<file path="config.mk">
export PLATFORM = asap7
export DESIGN_NAME = ak4619_cal
export DESIGN_NICKNAME = d
export VERILOG_FILES = /design/src/rtl/ak4619_cal.sv
export SDC_FILE = /design/constraint.sdc
export NUM_CORES = 2
export LEC_CHECK = 0
export ABC_AREA = 1
export BUFFER_PORTS_ARGS = -buffer_cell BUFx4_ASAP7_75t_R
export CAP_MARGIN = 40
export CORE_MARGIN = 1
export CORE_UTILIZATION = 45
export CORNER = WC
export CTS_CLUSTER_DIAMETER = 20
export CTS_CLUSTER_SIZE = 20
export DETAILED_ROUTE_END_ITERATION = 8
export GPL_TIMING_DRIVEN = 0
export PLACE_DENSITY = 0.75
export SLEW_MARGIN = 5
export SYNTH_ARGS = -nofsm -noshare
export SYNTH_HDL_FRONTEND = slang
export SYNTH_SLANG_ARGS = --single-unit
</file>
<file path="constraint.sdc">
# times in ps, capacitances in fF
create_clock -name clk -period 7040 [get_ports clk]
set_input_delay 352 -clock clk [delete_from_list [all_inputs] [get_ports clk]]
set_output_delay 352 -clock clk [all_outputs]
set_load 10 [all_outputs]
</file>
<file path="src/rtl/ak4619_cal.sv">
// Per-channel offset/gain calibration for the AK4619 sample stream: one shared
// multiplier, four channels issued back to back, all outputs updated together.
module ak4619_cal #(
  parameter int W    = 16,
  parameter int N_CH = 4
) (
  input  logic                clk,
  input  logic                rst,
  input  logic                sample_clk,
  input  logic signed [W-1:0] in0,
  input  logic signed [W-1:0] in1,
  input  logic signed [W-1:0] in2,
  input  logic signed [W-1:0] in3,
  input  logic                cal_we,
  input  logic [2:0]          cal_addr,
  input  logic signed [W-1:0] cal_data,
  input  logic                clip_clr,
  output logic signed [W-1:0] out0,
  output logic signed [W-1:0] out1,
  output logic signed [W-1:0] out2,
  output logic signed [W-1:0] out3,
  output logic                out_valid,
  output logic [N_CH-1:0]     clip,
  output logic                overrun
);

  localparam int CW = $clog2(N_CH);
  localparam int DW = W + 1;
  localparam int PW = 2 * W + 1;
  localparam int SH = W - 2;
  localparam int SW = PW - SH;
  localparam logic signed [W-1:0] UNITY = {2'b01, {(W-2){1'b0}}};

  typedef enum logic [1:0] {IDLE, RUN, DRAIN} state_t;

  function automatic logic ovf(input logic signed [SW-1:0] v);
    return !((v[SW-1:W-1] == '0) || (v[SW-1:W-1] == '1));
  endfunction

  function automatic logic signed [W-1:0] sat_w(input logic signed [SW-1:0] v);
    if (!ovf(v))     return v[W-1:0];
    else if (v[SW-1]) return {1'b1, {(W-1){1'b0}}};
    else              return {1'b0, {(W-1){1'b1}}};
  endfunction

  state_t               r_state, w_state_nxt;
  logic                 r_sclk_d;
  logic                 w_edge, w_start, w_issue;
  logic [CW-1:0]        r_idx;
  logic signed [W-1:0]  r_live_off [N_CH];
  logic signed [W-1:0]  r_live_gain[N_CH];
  logic signed [W-1:0]  r_snap_off [N_CH];
  logic signed [W-1:0]  r_snap_gain[N_CH];
  logic signed [W-1:0]  r_frame    [N_CH];
  logic signed [W-1:0]  r_shadow   [N_CH];
  logic signed [W-1:0]  r_out      [N_CH];
  logic                 r_vld_p1, r_vld_p2, r_done_p3;
  logic [CW-1:0]        r_ch_p1, r_ch_p2;
  logic signed [DW-1:0] r_diff_p1;
  logic signed [W-1:0]  r_gain_p1;
  logic signed [SW-1:0] r_sh_p2;
  logic signed [PW-1:0] w_prod;
  logic [N_CH-1:0]      r_clip, w_clip_set;
  logic                 r_out_valid, r_overrun;

  assign w_edge = sample_clk & ~r_sclk_d;

  always_comb begin
    w_state_nxt = r_state;
    w_start     = 1'b0;
    w_issue     = 1'b0;
    case (r_state)
      IDLE: if (w_edge) begin
        w_start     = 1'b1;
        w_state_nxt = RUN;
      end
      RUN: begin
        w_issue = 1'b1;
        if (r_idx == CW'(N_CH - 1)) w_state_nxt = DRAIN;
      end
      DRAIN: if (!r_vld_p1 && !r_vld_p2 && !r_done_p3) w_state_nxt = IDLE;
      default: w_state_nxt = IDLE;
    endcase
  end

  always_ff @(posedge clk or posedge rst) begin
    if (rst) begin
      r_state   <= IDLE;
      r_sclk_d  <= 1'b0;
      r_idx     <= '0;
      r_overrun <= 1'b0;
    end else begin
      r_state  <= w_state_nxt;
      r_sclk_d <= sample_clk;
      if (w_start)      r_idx <= '0;
      else if (w_issue) r_idx <= r_idx + 1'b1;
      // An edge outside IDLE is dropped; the frame in flight is left alone.
      if (w_edge && r_state != IDLE) r_overrun <= 1'b1;
    end
  end

  // Live coefficients, frame buffer and per-frame coefficient snapshot
  always_ff @(posedge clk or posedge rst) begin
    if (rst) begin
      for (int i = 0; i < N_CH; i++) begin
        r_live_off[i]  <= '0;
        r_live_gain[i] <= UNITY;
        r_snap_off[i]  <= '0;
        r_snap_gain[i] <= UNITY;
        r_frame[i]     <= '0;
      end
    end else begin
      if (cal_we) begin
        if (cal_addr[2]) r_live_gain[cal_addr[1:0]] <= cal_data;
        else             r_live_off[cal_addr[1:0]]  <= cal_data;
      end
      if (w_start) begin
        r_frame[0] <= in0;
        r_frame[1] <= in1;
        r_frame[2] <= in2;
        r_frame[3] <= in3;
        for (int i = 0; i < N_CH; i++) begin
          r_snap_off[i]  <= r_live_off[i];
          r_snap_gain[i] <= r_live_gain[i];
        end
      end
    end
  end

  assign w_prod = PW'(r_diff_p1) * PW'(r_gain_p1);

  always_comb begin
    w_clip_set = '0;
    if (r_vld_p2 && ovf(r_sh_p2)) w_clip_set[r_ch_p2] = 1'b1;
  end

  always_ff @(posedge clk or posedge rst) begin
    if (rst) begin
      r_vld_p1    <= 1'b0;
      r_ch_p1     <= '0;
      r_diff_p1   <= '0;
      r_gain_p1   <= '0;
      r_vld_p2    <= 1'b0;
      r_ch_p2     <= '0;
      r_sh_p2     <= '0;
      r_done_p3   <= 1'b0;
      r_out_valid <= 1'b0;
      r_clip      <= '0;
      for (int i = 0; i < N_CH; i++) begin
        r_shadow[i] <= '0;
        r_out[i]    <= '0;
      end
    end else begin
      // Stage 1: offset subtraction
      r_vld_p1  <= w_issue;
      r_ch_p1   <= r_idx;
      r_diff_p1 <= DW'(r_frame[r_idx]) - DW'(r_snap_off[r_idx]);
      r_gain_p1 <= r_snap_gain[r_idx];
      // Stage 2: gain multiply, floor shift back to sample scale
      r_vld_p2  <= r_vld_p1;
      r_ch_p2   <= r_ch_p1;
      r_sh_p2   <= SW'(w_prod >>> SH);
      // Stage 3: saturate into shadow
      if (r_vld_p2) r_shadow[r_ch_p2] <= sat_w(r_sh_p2);
      r_done_p3 <= r_vld_p2 && (r_ch_p2 == CW'(N_CH - 1));
      r_clip    <= (r_clip & ~{N_CH{clip_clr}}) | w_clip_set;
      // Output stage: all channels update together
      r_out_valid <= r_done_p3;
      if (r_done_p3) begin
        for (int i = 0; i < N_CH; i++) r_out[i] <= r_shadow[i];
      end
    end
  end

  assign out0      = r_out[0];
  assign out1      = r_out[1];
  assign out2      = r_out[2];
  assign out3      = r_out[3];
  assign out_valid = r_out_valid;
  assign clip      = r_clip;
  assign overrun   = r_overrun;

endmodule

</file>
[Word level (Yosys, flattened, before mapping)]
Index checks and enable logic that the tools add are counted.
Cells by class
  add/sub/neg operators: 2
  multipliers: 1
  div/mod/pow operators: 0
  order comparisons: 7
  equality and inequality tests: 8
  shift-type cells: 0
  multiplexer cells: 31
  bitwise logic cells: 9
  reduce and logical (&&, ||, !) cells: 20
Operator list (count)
  bitwise mux 64 bit: 3
  2-to-1 mux 16 bit: 11
  binary-select mux 16 bit (select 2 bit): 3
  demux 16 bit (select 2 bit): 2
  multiplier 17 x 16 -> 33 bit: 1
  subtractor 16 x 16 -> 17 bit: 1
  2-to-1 mux 2 bit: 5
  >= comparator 3 bit (second input constant): 3
  inverter 2 -> 3 bit: 3
  logical AND 1 bit: 8
  equality test 2 bit (second input constant): 3
  less-than comparator 3 x 1 -> 1 bit (second input constant): 2
  inequality test 2 bit (second input constant): 3
  one-hot mux 2 bit (3 select lines): 1
  bitwise AND 4 bit: 1
  equality test 4 bit (second input constant): 1
  logical NOT 1 bit: 4
  logical NOT 4 bit: 1
  2-to-1 mux 1 bit: 4
  2-to-1 mux 4 bit: 1
  inverter 4 bit: 1
  bitwise OR 4 bit: 1
  AND reduction 2 bit: 2
  nonzero test 2 bit: 2
  10 further kinds: 11
Storage, ports and cells
  register bits: 518
  bits in latches: 0
  bits in writable memories: 0
  ROM bits: 0
  bits of input ports: 88
  output and inout bits: 70
  logic and storage cells: 120
  memories kept: 0

[Longest topological paths before layout]
  depth after elaboration: 6
  gate-level depth with buffers: 26
  mapped depth without buffers: 24

[Worst setup path after synthesis]
Ideal clock, no wire load.
  path kind: register to register
  start point: register r_diff_p1[16]
  end point: register r_sh_p2[18]
  setup time: 36.7 ps
  arrival: 1213.9 ps
  required time: 7003.3 ps
  setup slack: 5789.4 ps
  stages on the path, launching flop included: 20
  buffers on the path: 2
  clock period less this slack: 1250.6 ps
  path through: DFFASRHQNx1 -> BUFx6f -> BUFx2 -> NOR2x1 -> XNOR2x2 -> NAND2x1 -> XNOR2x2 -> NOR2x1 -> AO21x1 -> FAx1 -> FAx1 -> FAx1 -> INVx1 -> FAx1 -> XOR2x2 -> AND2x2 -> AND3x1 -> INVx1 -> OAI21x1 -> XOR2x1
Between the ends
  cells in the longest elaborated chain, start to end: 1
Ends and longest elaborated chain
  from (decl): RTL line 59  | logic signed [DW-1:0] r_diff_p1;
  from (signal assigned): RTL line 157  | r_diff_p1 <= DW'(r_frame[r_idx]) - DW'(r_snap_off[r_idx]);
  multiplier 17 x 16 -> 33 bit: RTL line 130  | assign w_prod = PW'(r_diff_p1) * PW'(r_gain_p1);
  named net w_prod[32]: RTL line 62  | logic signed [PW-1:0] w_prod;
  to (signal assigned): RTL line 162  | r_sh_p2 <= SW'(w_prod >>> SH);
  to (decl): RTL line 61  | logic signed [SW-1:0] r_sh_p2;
The timed path passes the listed nets, and every way through them passes these cells.
A chain may end at the register's enable or synchronous reset.

[Worst setup path in the final report]
Ends and elaborated chain as after synthesis.

==> impl_metrics.toml <==
[yosys]
synth.distinct_cells = 37
synth_area_per_cell_um2 = 0.1339
synth_area_um2 = 480.2
yosysWarnings = 1
synth-seq-cells = 518
synth_seq_area_share_pct = 40.89
netlist_instances = 3586

[cts]
htree_levels = 1
ctsHoldBuffers = 0
clk_latency_ps = 164
postCtsSetupBuffers = 0
clk_pin_slew_ps = 27
cts_buffer_depth = 3
cts_buffers = 30
cts_resized = 0
clkSinkCount = 518
cts_tree = "done"
clock-root-buffer = "BUFx8"

[floorplan]
top_level_ports = 158
coreArea_um2 = 1057
die_x_um = 34.67
fp-row-count = 120
die_h_um = 34.67
dieArea_um2 = 1202
initial_utilization_pct = 45.44

[flow_run]
max-cap-violations = 0

[global_routing]
grt_max_degree = 40
grt-ovfl-total = 0
grt_usage_pct = 10.30
grt_pass1_wl_um = 15870
grt_pass1_vias = 29230

[critical_path]
timing_worst_setup_path_type = "reg2reg"
startpoint_type = "register"
required_ps = 7158
arrival_ps = 1477
worstSetupEndpointType = "register"
crit_fanout = 10

[place]
place_congestion = 0.6052
dp.cells = 4577
place.port_buffers = 157
dp_hpwl_um = 8144

[sta]
timing.final.crit_share_pct = 19.31
maxSlewViolCount = 0
skew_ps = 30.22
relSlewSlack_pct = 20.40
tightest_slew_ps = 254.7
period_minus_slack_ps = 1359
setup_viol = 0
clock.fmax_mhz = 735.6
grt_setup_unrepaired = "false"
finalHoldViolCount = 0
setup_tns_ps = 0

[drt]
wl_m4_um = 1257
wl_per_cell_um = 2.193
via_per_inst = 6.735
wl_m2_um = 3210
dr_wl_m3_um = 5331
num_vias = 31050
drtAntennaViolNets = 0
post-route-drc-count = 0
drt_wl_total_um = 10110
drtIter0Drc = 851
drt-pass1-iter-count = 6

[cells_and_area]
drive_above_1_share_pct = 18.17
insertedDiodeCount = 0
final_cells = 4610
layout_common_cells = "INVx1, NOR2x1, DFFASRHQNx1, TIEHIx1, AO21x1"
layout_commonest_cell = "INVx1"
nNetsFinal = 4647
syn2layout_area_growth_pct = 13.04

[worst_hold_path]
hold_class = "reg2reg"

[status]
status = "finished, final reports clean"
[synth_stat cells]
library cell    n  area [um2]
INVx1         670       29.31
NOR2x1        578       50.56
DFFASRHQNx1   518       196.4
AO21x1        490       42.87
FAx1          251       51.23
BUFx2         196       14.29
NAND2x1       194       16.97
OAI21x1       117       13.65
XOR2x2        116       18.60
OA21x2        113       11.53
AND2x2        106       9.273
OR3x1         101       8.835
AOI21x1        33       3.849
AND3x1         21       1.837
AO32x1         16       1.866
XNOR2x2        15       2.406
BUFx6f          6      0.8748
NAND3x1         5      0.8019
NOR2x2          4      0.5832
OR2x2           4      0.3499
AO22x1          3      0.3937
BUFx3           3      0.2624
INVx2           3      0.1750
NAND2x2         3      0.4374
XOR2x1          3      0.5249
AND2x4          2      0.2916
AO21x2          2      0.2041
AO221x1         2      0.2916
AOI211x1        2      0.3499
XNOR2x1         2      0.3499
AO31x2          1      0.2333
INVx3           1     0.07290
MAJx2           1      0.1312
NOR3x1          1      0.1604
OAI22x1         1      0.1458
OR4x1           1      0.1021
TIEHIx1         1     0.04374
[sequential cells by signal (all words and copies together) (netlist names), 2 cells and up]
| name | cells |
|---|---|
| r_frame | 64 |
| r_live_gain | 64 |
| r_live_off | 64 |
| r_shadow | 64 |
| r_snap_gain | 64 |
| r_snap_off | 64 |
| r_sh_p2 | 19 |
| r_diff_p1 | 17 |
| out0 | 16 |
| out1 | 16 |
| out2 | 16 |
| out3 | 16 |
| r_gain_p1 | 16 |
| clip | 4 |
| r_ch_p1 | 2 |
| r_ch_p2 | 2 |
| r_idx | 2 |
| r_state | 2 |
[stage by stage]
stage                     area [um2]  hold WS, ps  setup slack [ps]  util, %
after detailed placement       532.6        81.27              5663    50.40
after global routing           542.9        82.67              5605    51.37
final                          542.9        78.66              5681    51.37
after global placement         527.6        80.24              2756    49.93
after CTS                      542.9        78.94              5664    51.37
after floorplan                502.8        67.23              3535        -
[per-layer routing]
| metal | up-vias | global-route usage [%] | share of wire, % |
|---|---|---|---|
| M2 | 17570 | 23.31 | 32 |
| M5 | 6 | 1.968 | 3.0 |
| M3 | 2036 | 22.64 | 53 |
| M1 | 11260 | - | - |
| M6 | 2 | 0 | 0.0099 |
| M4 | 185 | 2.260 | 12 |
| M7 | - | 0 | 0.030 |
[final timing paths]
path,from,endpoint,slack (ps),cells after the start
max,r_diff_p1[16]$_DFF_PP0_,r_sh_p2[18]$_DFF_PP0_,5681,19
min,r_live_off[37]$_DFFE_PP0P_,r_snap_off[37]$_DFFE_PP0P_,79,2
max reg2reg,r_diff_p1[16]$_DFF_PP0_,r_sh_p2[18]$_DFF_PP0_,5681,19
min reg2reg,r_live_off[37]$_DFFE_PP0P_,r_snap_off[37]$_DFFE_PP0P_,79,2
max in group asynchronous,rst,out2[1]$_DFFE_PP0P_,6486,7
min in group asynchronous,rst,r_frame[31]$_DFFE_PP0P_,224,2
[final cells by class]
class,count,area (um2)
fillers,5252,513.9
multi-input cells,2188,238.8
flip-flops and latches,518,196.4
inverters,674,29.60
tie cells,518,22.66
repair buffers,173,20.98
plain buffers,205,15.43
clock buffers,30,9.185
well taps,301,8.777
clock inverters,3,1.035
[logic make-up (layout without fill, tap and decap cells)]
logic type | after synthesis | count (layout) | synth area share [%]
flip-flops | 518 | 518 | 40.89
XOR/XNOR | 136 | 136 | 4.557
AND/OR/NAND/NOR | 1020 | 1020 | 18.78
buffers and inverters | 879 | 1085 | 9.366
adder cells (fa/ha/maj) | 252 | 252 | 10.70
AO/OA/AOI/OAI | 780 | 780 | 15.70
other | 1 | 518 | 0.009108
[critical path: stages, from the launching register on]
cell and delay (ps):
DFFASRHQNx1 94, BUFx6f 40, BUFx2 58, NOR2x1 37, XNOR2x2 66, NAND2x1 20, XNOR2x2 61, NOR2x1 16
AO21x1 92, FAx1 226, FAx1 160, FAx1 89, INVx1 35, FAx1 107, XOR2x2 79, AND2x2 34
AND3x1 36, INVx1 15, OAI21x1 23, XOR2x1 34
Power is not shown: default switching activity piles up to over one toggle a cycle in this logic, so the estimate is an artifact.
